==> src/rtl/fifo_wr_arbiter.sv <==
// Round-robin arbiter sharing one FIFO write port between NUM_REQ
// valid/ready requesters, with bounded bursts and full back-pressure.
module fifo_wr_arbiter #(
    parameter int NUM_REQ   = 4,
    parameter int WIDTH     = 8,
    parameter int MAX_BURST = 4,
    parameter int ID_W      = $clog2(NUM_REQ)
) (
    input  logic                     i_clk,
    input  logic                     i_rst_n,
    input  logic [NUM_REQ-1:0]       i_req_valid,
    input  logic [NUM_REQ*WIDTH-1:0] i_req_data,
    output logic [NUM_REQ-1:0]       o_req_ready,
    input  logic                     i_full,
    output logic                     o_winc,
    output logic [WIDTH-1:0]         o_data,
    output logic                     o_busy,
    output logic [ID_W-1:0]          o_grant_id
);

    localparam int CNT_W = $clog2(MAX_BURST + 1);

    typedef enum logic {
        S_IDLE  = 1'b0,
        S_GRANT = 1'b1
    } state_t;

    state_t           r_state;
    state_t           w_state_nxt;
    logic [ID_W-1:0]  r_gnt;
    logic [ID_W-1:0]  w_gnt_nxt;
    logic [ID_W-1:0]  r_last;
    logic [ID_W-1:0]  w_last_nxt;
    logic [CNT_W-1:0] r_cnt;
    logic [CNT_W-1:0] w_cnt_nxt;

    logic [WIDTH-1:0]   w_req_data [NUM_REQ];
    logic               w_busy;
    logic               w_gnt_valid;
    logic               w_accept;
    logic               w_release;
    logic [NUM_REQ-1:0] w_others;

    for (genvar k = 0; k < NUM_REQ; k++) begin : g_unpack
        assign w_req_data[k] = i_req_data[k*WIDTH +: WIDTH];
    end

    // First set bit of mask scanning upward from base+1, wrapping.
    function automatic logic [ID_W-1:0] f_pick(
        input logic [NUM_REQ-1:0] mask,
        input logic [ID_W-1:0]    base
    );
        logic [ID_W-1:0] res;
        logic [ID_W-1:0] idx;
        logic            found;
        res   = '0;
        found = 1'b0;
        for (int i = 1; i <= NUM_REQ; i++) begin
            idx = ID_W'((int'(base) + i) % NUM_REQ);
            if (!found && mask[idx]) begin
                res   = idx;
                found = 1'b1;
            end
        end
        return res;
    endfunction

    assign w_busy      = (r_state == S_GRANT);
    assign w_gnt_valid = i_req_valid[r_gnt];
    assign w_accept    = w_busy & w_gnt_valid & ~i_full;
    assign w_release   = ~w_gnt_valid |
                         (w_accept & (r_cnt == CNT_W'(MAX_BURST - 1)));
    assign w_others    = i_req_valid & ~(NUM_REQ'(1) << r_gnt);

    assign o_busy     = w_busy;
    assign o_grant_id = r_gnt;
    assign o_winc     = w_accept;
    assign o_data     = w_busy ? w_req_data[r_gnt] : '0;

    always_comb begin
        o_req_ready = '0;
        for (int k = 0; k < NUM_REQ; k++) begin
            o_req_ready[k] = w_busy & (r_gnt == ID_W'(k)) & ~i_full;
        end
    end

    always_comb begin
        w_state_nxt = r_state;
        w_gnt_nxt   = r_gnt;
        w_last_nxt  = r_last;
        w_cnt_nxt   = r_cnt;
        unique case (r_state)
            S_IDLE: begin
                if (|i_req_valid) begin
                    w_gnt_nxt   = f_pick(i_req_valid, r_last);
                    w_state_nxt = S_GRANT;
                    w_cnt_nxt   = '0;
                end
            end
            S_GRANT: begin
                if (w_accept) begin
                    w_cnt_nxt = r_cnt + 1'b1;
                end
                // Hand over with no bubble; self re-grant if uncontended.
                if (w_release) begin
                    w_last_nxt = r_gnt;
                    if (|w_others) begin
                        w_gnt_nxt = f_pick(w_others, r_gnt);
                        w_cnt_nxt = '0;
                    end else if (w_gnt_valid) begin
                        w_cnt_nxt = '0;
                    end else begin
                        w_state_nxt = S_IDLE;
                    end
                end
            end
        endcase
    end

    always_ff @(posedge i_clk or negedge i_rst_n) begin
        if (!i_rst_n) begin
            r_state <= S_IDLE;
            r_gnt   <= '0;
            r_last  <= ID_W'(NUM_REQ - 1);
            r_cnt   <= '0;
        end else begin
            r_state <= w_state_nxt;
            r_gnt   <= w_gnt_nxt;
            r_last  <= w_last_nxt;
            r_cnt   <= w_cnt_nxt;
        end
    end

endmodule

==> config.mk <==
export PLATFORM = ihp-sg13g2
export DESIGN_NAME = fifo_wr_arbiter
export DESIGN_NICKNAME = d
export VERILOG_FILES = /design/src/rtl/fifo_wr_arbiter.sv
export SDC_FILE = /design/constraint.sdc
export NUM_CORES = 1
export LEC_CHECK = 0
export ABC_AREA = 1
export BUFFER_PORTS_ARGS = -buffer_cell sg13g2_buf_4
export CAP_MARGIN = 0
export CORE_AREA = 20 20 83 86
export CTS_CLUSTER_DIAMETER = 50
export CTS_CLUSTER_SIZE = 7
export DETAILED_ROUTE_END_ITERATION = 10
export DIE_AREA = 0 0 103 106
export PLACE_DENSITY_LB_ADDON = 0.3
export SYNTH_ARGS = -nofsm -noshare
export SYNTH_HDL_FRONTEND = slang
export SYNTH_SLANG_ARGS = --single-unit
==> constraint.sdc <==
create_clock -name i_clk -period 1.4 [get_ports i_clk]
set_input_delay 0.07 -clock i_clk [delete_from_list [all_inputs] [get_ports i_clk]]
set_output_delay 0.07 -clock i_clk [all_outputs]
set_load 0.05 [all_outputs]
==> results of run 1 <==
[power groups by stage]
| stage | Clock [mW] | Sequential [mW] | Combinational (mW) |
|---|---|---|---|
| floorplan | 0 | 0.499 | 1.11 |
| global placement | 0 | 0.496 | 1.48 |
| detailed placement | 0 | 0.498 | 1.51 |
| CTS | 0.0893 | 0.495 | 1.52 |
| global route | 0.0960 | 0.512 | 1.66 |
| finish | 0.0878 | 0.497 | 1.53 |
[layer usage]
metal	up-vias	global-route usage
Metal1	641	-
Metal2	565	0.180
Metal3	25	0.105
Metal4	0	0
Metal5	-	0
[cells by family after synthesis]
kind of cell,Yosys count,share of synthesized area
AO/OA/AOI/OAI,45,0.259
flip-flops,8,0.233
buffers and inverters,23,0.134
XOR/XNOR,1,0.00862
AND/OR/NAND/NOR,73,0.365
[critical path: cells and delay by family (launching register included)]
family	cells	cell delay (ns)
simple gates	1	0.18
flops	1	0.25
compound gates	2	0.20
buf+inv	3	0.46
[Yosys cell counts]
cell type / count
xnor2_1: 1
buf_1: 1
o21ai_1: 10
nand2_1: 28
nand4_1: 1
nand2_2: 6
nand2b_1: 3
nor2b_1: 3
a22oi_1: 16
and2_1: 3
buf_16: 2
inv_8: 1
dfrbpq_1: 8
nor3_1: 4
inv_1: 17
nor2b_2: 1
inv_2: 1
nor2_2: 3
buf_2: 1
a21oi_1: 19
nor2_1: 10
nand3_1: 11
[flip-flops by register name, indices dropped and copies added (netlist names)]
name,cells
o_busy,1
r_last,2
o_grant_id,2
r_cnt,3
[what timing repair did]
action	CTS	global route
setup buffers	0	0
resized for setup	0	2
hold buffers	0	0
setup endpoints to repair	0	9
[metrics by stage]
| step | hold WS [ns] | instance area (um2) | std cells | setup slack (ns) |
|---|---|---|---|---|
| 3_3_place_gp | 0.274 | 2430 | 210 | 0.140 |
| 6_report | 0.133 | 2460 | 213 | 0.0825 |
| 3_5_place_dp | 0.282 | 2430 | 210 | 0.0472 |
| 5_1_grt | 0.140 | 2460 | 213 | 0.000205 |
| 4_1_cts | 0.134 | 2460 | 213 | 0.0248 |
| 2_1_floorplan | 0.167 | 1680 | 150 | 0.0655 |
[layout make-up]
class,count,area [um2],area share
clock buffers,3,27.2,0.0110
multi-input cells,119,1070,0.433
inverters,19,118,0.0479
flip-flops and latches,8,394,0.160
repair buffers,64,858,0.348
[path summary, 6_finish.rpt]
path                                 endpoint            from  cells after the start
worst max-delay path                o_data[0]   o_grant_id[0]                      6
worst min-delay path                   o_busy         i_rst_n                      1
worst max register to register  o_grant_id[0]   o_grant_id[0]                     10
worst min register to register       r_cnt[2]        r_cnt[2]                      2
max in group asynchronous       o_grant_id[1]         i_rst_n                      1
min in group i_clk                     o_busy  i_req_valid[1]                      3
==> run_results.csv, run 1 <==
group,metric,value,unit
logic_synthesis,yosys.area.top_type,"dfrbpq_1",
logic_synthesis,synthCells,150,
worst_setup_path,crit_path_max_incr_delay,0.25,ns
layout,area_growth,46.3,%
detailed_routing,metal3_wirelength,2.42,mm
timing,min_period,1.32,ns
clock_network,htree_levels,1,
clock_network,cts_buffers,3,
detailed_routing,metal2Wirelength,2.70,mm
worst_setup_path,arrival,1.25,ns
logic_synthesis,syn_nets,189,
layout,post-route-util,0.653,
layout,diodes,0,
logic_synthesis,synthTopCellsByArea,"dfrbpq_1 (23%), nand2_1 (12%), a22oi_1 (10%)",
worst_setup_path,crit_chain,"buf_1 > nor2_1 > buf_1 > a22oi_1 > a21oi_1 > buf_4",
logic_synthesis,synth_warnings,1,
clock_network,cts_root_buf,"buf_2",
detailed_routing,metal4WireLength,84,um
logic_synthesis,syn-cell-area,0.00168,mm2
detailed_routing,avgRoutedWirePerCell,24.4,um
logic_synthesis,ys_ff_latch,8,
die,die_h,106,um
layout,fill_cells,211,
grt,grt_pass1_wl,8.40,mm
pwr,ir_drop,11300,uV
clock_network,insertion_delay,0.15,ns
pwr,power.density,858,mW/mm2
timing,final_hold_viol_count,0,
timing,skew,0.00298,ns
worst_setup_path,end_kind,"output port",
worst_setup_path,path_common_cell,"buf_1",
detailed_routing,wirelength,5.21,mm
detailed_routing,drc,0,
timing,setup_tns,0,ns
layout,nNetsFinal,254,
worst_setup_path,critPathLaunchType,"register",
logic_synthesis,synthDistinctLibCells,22,
timing,drv_slew,0,
status,outcome,"completed",
worst_setup_path,cp.required,1.33,ns
place,port-buffer-count,54,
pwr,clock_power_share,0.042,
logic_synthesis,seq_area_frac_synth,0.233,
detailed_routing,postRouteAntennaNets,0,
pwr,swShare,0.508,
worst_setup_path,worst_path_max_delay_cell,"dfrbpq_2",
die,die_x,103,um
detailed_routing,dr.pass1.iters,4,
detailed_routing,num_vias,1231,
die,die_area,0.0109,mm2
clock_network,cts.sinks,8,
clock_network,cts_tree,"built",
pwr,combPwrFrac,0.723,
pwr,total_leakage_power,101,nW
place,dp_hpwl,4.58,mm
layout,layout-drive-gt1-share,0.333,
pwr,p_sw,1.07,mW
detailed_routing,vias_per_cell,5.78,
grt,gr-total-overflow,0,
timing,drv_fanout,0,
timing,fmax,759,MHz
timing,rsz0062_at_grt,"no",
timing,relSlewSlack,0.921,
worst_hold_path,hp-class,"input port to async pin",
die,initial_utilization,0.446,
detailed_routing,drt-initial-drc-count,92,
die,ios,55,
layout,final_cell_mix,"buf_4 (54), nand2_1 (28), a21oi_1 (19), inv_1 (17), a22oi_1 (16)",
grt,grt_pass1_vias,1277,
die,taps,0,
clock_network,clkTransAtPathRegs,0.05,ns
die,row_count,16,
detailed_routing,top_layer,"Metal4",
timing,worstMarginPinSlew,0.197,ns
pwr,power_frac_seq,0.235,
die,core_area,0.00377,mm2
logic_synthesis,yosys.area.top_type_share,0.233,
grt,antenna_found_initial,0,
timing,finalCritPeriodShare,0.941,
worst_setup_path,rrSetupSlack,0.10,ns
grt,grt_max_degree,9,
timing,setup_viol,0,
layout,layout.cells.most_common,"buf_4",
grt,track_usage,0.0683,
clock_network,cts_buffer_depth,2,
worst_setup_path,cp_max_fo,8,
pwr,total_power,2.11,mW
run,max_cap_viol_count,0,
place,gp_congestion,0.635,
pwr,intPower,1.04,mW
logic_synthesis,synth_area_per_cell,11.2,um2
worst_setup_path,crit_type,"register to output port",
No activity file was read; power rests on OpenSTA's default activity.
==> inputs of run 2 (changes only) <==
==> constraint.sdc (replaced) <==
create_clock -name i_clk -period 1.7 [get_ports i_clk]
set_input_delay 0.085 -clock i_clk [delete_from_list [all_inputs] [get_ports i_clk]]
set_output_delay 0.085 -clock i_clk [all_outputs]
set_load 0.05 [all_outputs]
==> run 2 against run 1 <==
Net effect: worst hold slack better by 0.019 ns; largest power group unchanged; cell count is 0.94% lower; highest routed layer unchanged; register-to-register slack better by 0.22 ns; clock skew is 0.00085 ns lower; combinational power is 18% lower; critical path type is now register to register; cell area is 0.74% lower.
==> run_results.csv, run 2 (synthesis gave the netlist of run 1 again) <==
group,metric,value,unit
timing,setup_viol,0,
die,die_x,103,um
worst_setup_path,critPathLaunchType,"register",
layout,final_cell_mix,"buf_4 (54), nand2_1 (28), a21oi_1 (19), inv_1 (17), a22oi_1 (16)",
layout,post-route-util,0.648,
clock_network,cts_root_buf,"buf_2",
grt,track_usage,0.0649,
detailed_routing,wirelength,5.03,mm
place,dp_hpwl,4.42,mm
timing,setup_tns,0,ns
die,core_area,0.00377,mm2
detailed_routing,vias_per_cell,5.79,
worst_setup_path,rr_startpoint,"o_busy",
pwr,ir_drop,7190,uV
detailed_routing,dr.pass1.iters,4,
worst_setup_path,cp_max_fo,7,
clock_network,cts_tree,"built",
clock_network,clkTransAtPathRegs,0.04,ns
timing,min_period,1.38,ns
pwr,power.density,706,mW/mm2
detailed_routing,postRouteAntennaNets,0,
timing,finalCritPeriodShare,0.811,
timing,rsz0062_at_grt,"no",
clock_network,cts_setup_buffers,0,
worst_setup_path,reg2regPathDepth,11,
die,die_area,0.0109,mm2
layout,layout.cells.most_common,"buf_4",
clock_network,htree_levels,1,
clock_network,cts_hold_buffers,0,
clock_network,cts.sinks,8,
die,initial_utilization,0.446,
grt,grt_max_degree,9,
timing,final_hold_viol_count,0,
layout,diodes,0,
place,port-buffer-count,54,
worst_hold_path,hp-class,"input port to async pin",
place,gp_congestion,0.612,
grt,antenna_found_initial,0,
worst_setup_path,cp.required,1.73,ns
layout,fill_cells,200,
timing,relSlewSlack,0.911,
timing,skew,0.00213,ns
grt,gr-total-overflow,0,
layout,largest_reg_flops,3,
timing,worstMarginPinSlew,0.224,ns
clock_network,cts_buffer_depth,2,
grt,grt_pass1_vias,1212,
clock_network,ctsResizeCount,0,
die,taps,0,
die,die_h,106,um
status,outcome,"completed",
timing,drv_slew,0,
worst_setup_path,r2r-end,"o_grant_id[0]",
run,max_cap_viol_count,0,
die,ios,55,
layout,largest-register,"r_cnt",
timing,fmax,725,MHz
detailed_routing,avgRoutedWirePerCell,23.8,um
detailed_routing,drt-initial-drc-count,61,
layout,nNetsFinal,252,
timing,drv_fanout,0,
worst_setup_path,crit_type,"register to register",
die,row_count,16,
clock_network,insertion_delay,0.14,ns
layout,layout-drive-gt1-share,0.327,
pwr,total_leakage_power,102,nW
detailed_routing,drc,0,
layout,area_growth,45.3,%
detailed_routing,num_vias,1222,
worst_setup_path,end_kind,"register",
worst_setup_path,arrival,1.41,ns
clock_network,cts_buffers,3,
grt,grt_pass1_wl,7.97,mm
worst_setup_path,rrSetupSlack,0.32,ns
run 2: cell count changes in the layout (fill, tap and decap cells not counted):
cell / previous run / this run
buf_1: 9 / 8
buf_2: 4 / 3
dfrbpq_1: 7 / 8
dfrbpq_2: 1 / 0
run 2: worst max-delay path by stage:
stage,endpoint,start,slack [ns]
2_1_floorplan,o_grant_id[0],o_grant_id[0],0.37
3_3_place_gp,o_grant_id[0],o_busy,0.43
3_5_place_dp,o_grant_id[0],o_busy,0.35
4_1_cts,o_grant_id[0],o_busy,0.31
5_1_grt,o_grant_id[1],o_busy,0.18
6_report,o_grant_id[0],o_busy,0.32
run 2: layout make-up:
type	instances	area, um2	area share
Multi-Input combinational cell	119	1070	0.436
Timing Repair Buffer	62	842	0.344
Sequential cell	8	392	0.160
Inverter	19	118	0.0482
Clock buffer	3	27.2	0.0111
run 2: metrics by stage:
| step | setup WS [ns] | cells | hold WS (ns) | area, um2 | total power [mW] |
|---|---|---|---|---|---|
| 6_report | 0.321 | 211 | 0.152 | 2450 | 1.73 |
| 5_1_grt | 0.180 | 211 | 0.150 | 2450 | 1.84 |
| 4_1_cts | 0.313 | 211 | 0.149 | 2450 | 1.73 |
| 3_5_place_dp | 0.346 | 208 | 0.277 | 2420 | 1.66 |
| 3_3_place_gp | 0.433 | 208 | 0.272 | 2420 | 1.62 |
| 2_1_floorplan | 0.366 | 150 | 0.182 | 1680 | 1.32 |
run 2: metal layers:
metal,global-route usage,wire (um),part of all wire,up-vias
Metal5,0,0,0,-
Metal4,0,106,0.021,0
Metal3,0.101,2280,0.45,30
Metal2,0.169,2640,0.52,555
Metal1,-,-,-,637
run 2: where the power goes:
group / internal [mW] / switching [mW] / total (mW)
combinational: 0.475 / 0.788 / 1.26
clock: 0.0348 / 0.0350 / 0.0698
sequential: 0.344 / 0.0507 / 0.394
total: 0.853 / 0.874 / 1.73
run 2: worst max-delay path: stages (launching register included):
cell and delay [ns]:
dfrbpq_1 0.27, inv_1 0.16, nor2_2 0.11, nand3_1 0.16
nor2b_2 0.09, nand3_1 0.10, nand2_2 0.06, nand3_1 0.11
nand2_2 0.08, nand2_2 0.05, nand2_1 0.03, nand2_1 0.05
==> inputs of run 3 (changes only) <==
--- a/config.mk
+++ b/config.mk
@@ -8,11 +8,11 @@
 export ABC_AREA = 1
 export BUFFER_PORTS_ARGS = -buffer_cell sg13g2_buf_4
 export CAP_MARGIN = 0
-export CORE_AREA = 20 20 83 86
+export CORE_AREA = 20 20 84 87
 export CTS_CLUSTER_DIAMETER = 50
 export CTS_CLUSTER_SIZE = 7
 export DETAILED_ROUTE_END_ITERATION = 10
-export DIE_AREA = 0 0 103 106
+export DIE_AREA = 0 0 104 107
 export PLACE_DENSITY_LB_ADDON = 0.3
 export SYNTH_ARGS = -nofsm -noshare
 export SYNTH_HDL_FRONTEND = slang
==> constraint.sdc (replaced) <==
create_clock -name i_clk -period 1.2 [get_ports i_clk]
set_input_delay 0.06 -clock i_clk [delete_from_list [all_inputs] [get_ports i_clk]]
set_output_delay 0.06 -clock i_clk [all_outputs]
set_load 0.05 [all_outputs]
==> run 3 against run 2 <==
Net effect: the flow now finishes with violations (setup timing); count of clock-buffer cells in the layout up 1; die area rose by 1.9%; worst hold slack got worse by 0.033 ns; via count rose by 8.3%; total power up 69%; combinational power rose by 75%; sequential power rose by 50%; cell area increased by 13%; sequential cell count is the same; critical endpoint is now r_cnt[1].
==> run_results.csv, run 3 (synthesis gave the netlist of run 1 again) <==
group,metric,value,unit
worst_setup_path,arrival,1.31,ns
grt,grt_pass1_wl,8.14,mm
layout,final_cells,233,
die,ios,55,
pwr,power.density,1050,mW/mm2
place,dp_hpwl,4.46,mm
clock_network,clkTransAtPathRegs,0.05,ns
worst_setup_path,rrSetupSlack,-0.09,ns
die,row_count,17,
timing,finalCritPeriodShare,1.07,
grt,gr-total-overflow,0,
die,die_h,107,um
worst_setup_path,cp.required,1.23,ns
worst_setup_path,crit_path_max_incr_delay,0.26,ns
run,max_cap_viol_count,0,
die,taps,0,
worst_setup_path,critPathBufInv,4,
worst_setup_path,end_kind,"register",
worst_setup_path,r2r-end,"r_cnt[1]",
timing,setup_tns,-0.240,ns
worst_setup_path,rr_startpoint,"o_grant_id[0]",
timing,min_period,1.29,ns
layout,largest-register,"r_cnt",
grt,grt_pass1_vias,1239,
clock_network,cts_root_buf,"buf_2",
timing,fmax,778,MHz
worst_setup_path,critPathLaunchType,"register",
die,initial_utilization,0.410,
layout,diodes,0,
worst_setup_path,crit_type,"register to register",
worst_setup_path,cp_max_fo,6,
die,core_area,0.00410,mm2
clock_network,insertion_delay,0.15,ns
timing,skew,0.00596,ns
clock_network,cts.sinks,8,
pwr,total_leakage_power,105,nW
timing,final_hold_viol_count,0,
detailed_routing,wirelength,5.61,mm
layout,area_growth,64.7,%
worst_hold_path,hp-class,"input port to async pin",
clock_network,cts_buffers,3,
layout,layout-drive-gt1-share,0.408,
detailed_routing,metal2Wirelength,3.14,mm
pwr,ir_drop,9770,uV
detailed_routing,num_vias,1324,
detailed_routing,postRouteAntennaNets,0,
layout,nNetsFinal,273,
timing,relSlewSlack,0.902,
detailed_routing,avgRoutedWirePerCell,24.1,um
detailed_routing,metal3_wirelength,2.26,mm
place,dp_slack,-0.0322,ns
worst_setup_path,critical_path.top_delay_family,"simple AND/OR/NAND/NOR gates",
worst_setup_path,path_common_cell,"buf_1",
clock_network,htree_levels,1,
timing,rsz0062_at_grt,"yes",
worst_setup_path,worst_path_max_delay_cell,"dfrbpq_2",
timing,worstMarginPinSlew,0.246,ns
layout,final_cell_mix,"buf_4 (49), nand2_1 (25), buf_1 (23), inv_1 (16), a22oi_1 (16)",
worst_setup_path,reg2regPathDepth,10,
timing,setup_viol,6,
status,outcome,"finished with violations",
grt,track_usage,0.0663,
place,port-buffer-count,54,
timing,drv_fanout,0,
grt,grt_max_degree,9,
grt,antenna_found_initial,0,
clock_network,cts_hold_buffers,0,
worst_setup_path,crit_chain,"inv_8 > buf_1 > buf_1 > a21oi_2 > and2_1 > nand2b_1 > nand3_1 > buf_1 > nand3_1 > a21oi_1",
detailed_routing,vias_per_cell,5.68,
detailed_routing,drc,0,
layout,layout.cells.most_common,"buf_4",
detailed_routing,metal4WireLength,207,um
place,dpl.cell_count,213,
clock_network,cts_buffer_depth,2,
timing,drv_slew,0,
clock_network,cts_tree,"built",
status,violations,"setup timing",
detailed_routing,dr.pass1.iters,4,
detailed_routing,drt-initial-drc-count,85,
place,gp_congestion,0.588,
die,die_area,0.0111,mm2
layout,largest_reg_flops,3,
die,die_x,104,um
timing,setup_ws,-0.0854,ns
run 3: power by group:
part | switching, mW | internal, mW
sequential | 0.0930 | 0.497
clock | 0.0529 | 0.0586
combinational | 1.25 | 0.963
run 3: through the flow:
stage / total power, mW / hold slack (ns) / cell area [um2] / utilization
6_report: 2.91 / 0.119 / 2770 / 0.676
5_1_grt: 3.10 / 0.124 / 2770 / 0.676
4_1_cts: 2.66 / 0.119 / 2620 / 0.638
3_5_place_dp: 2.37 / 0.270 / 2460 / 0.601
3_3_place_gp: 2.32 / 0.276 / 2460 / 0.601
2_1_floorplan: 1.88 / 0.157 / 1690 / -
run 3: layout make-up:
cell class,count,area (um2)
fill,225,1330
multi-input combinational,119,1130
timing repair buffer,83,1080
sequential,8,399
inverter,19,123
clock buffer,4,34.5
run 3: timing repair:
item	in CTS	in global routing
resized for setup	13	18
setup buffers	7	9
pin swaps	1	8
endpoints found under the setup margin	11	15
run 3: metal layers:
metal,global-route usage,share of wire
Metal3,0.0931,0.40
Metal4,0,0.037
Metal2,0.187,0.56
Metal5,0,0
run 3: worst max-delay path by stage:
stage	slack, ns	to	cells past startpoint	startpoint
6_report	-0.09	r_cnt[1]	10	o_grant_id[0]
5_1_grt	-0.20	r_cnt[1]	10	o_grant_id[0]
4_1_cts	0.0002	o_grant_id[0]	12	o_grant_id[0]
3_5_place_dp	-0.03	o_grant_id[1]	9	o_grant_id[0]
3_3_place_gp	0.04	o_grant_id[0]	10	o_grant_id[0]
2_1_floorplan	-0.01	o_grant_id[0]	12	o_grant_id[0]
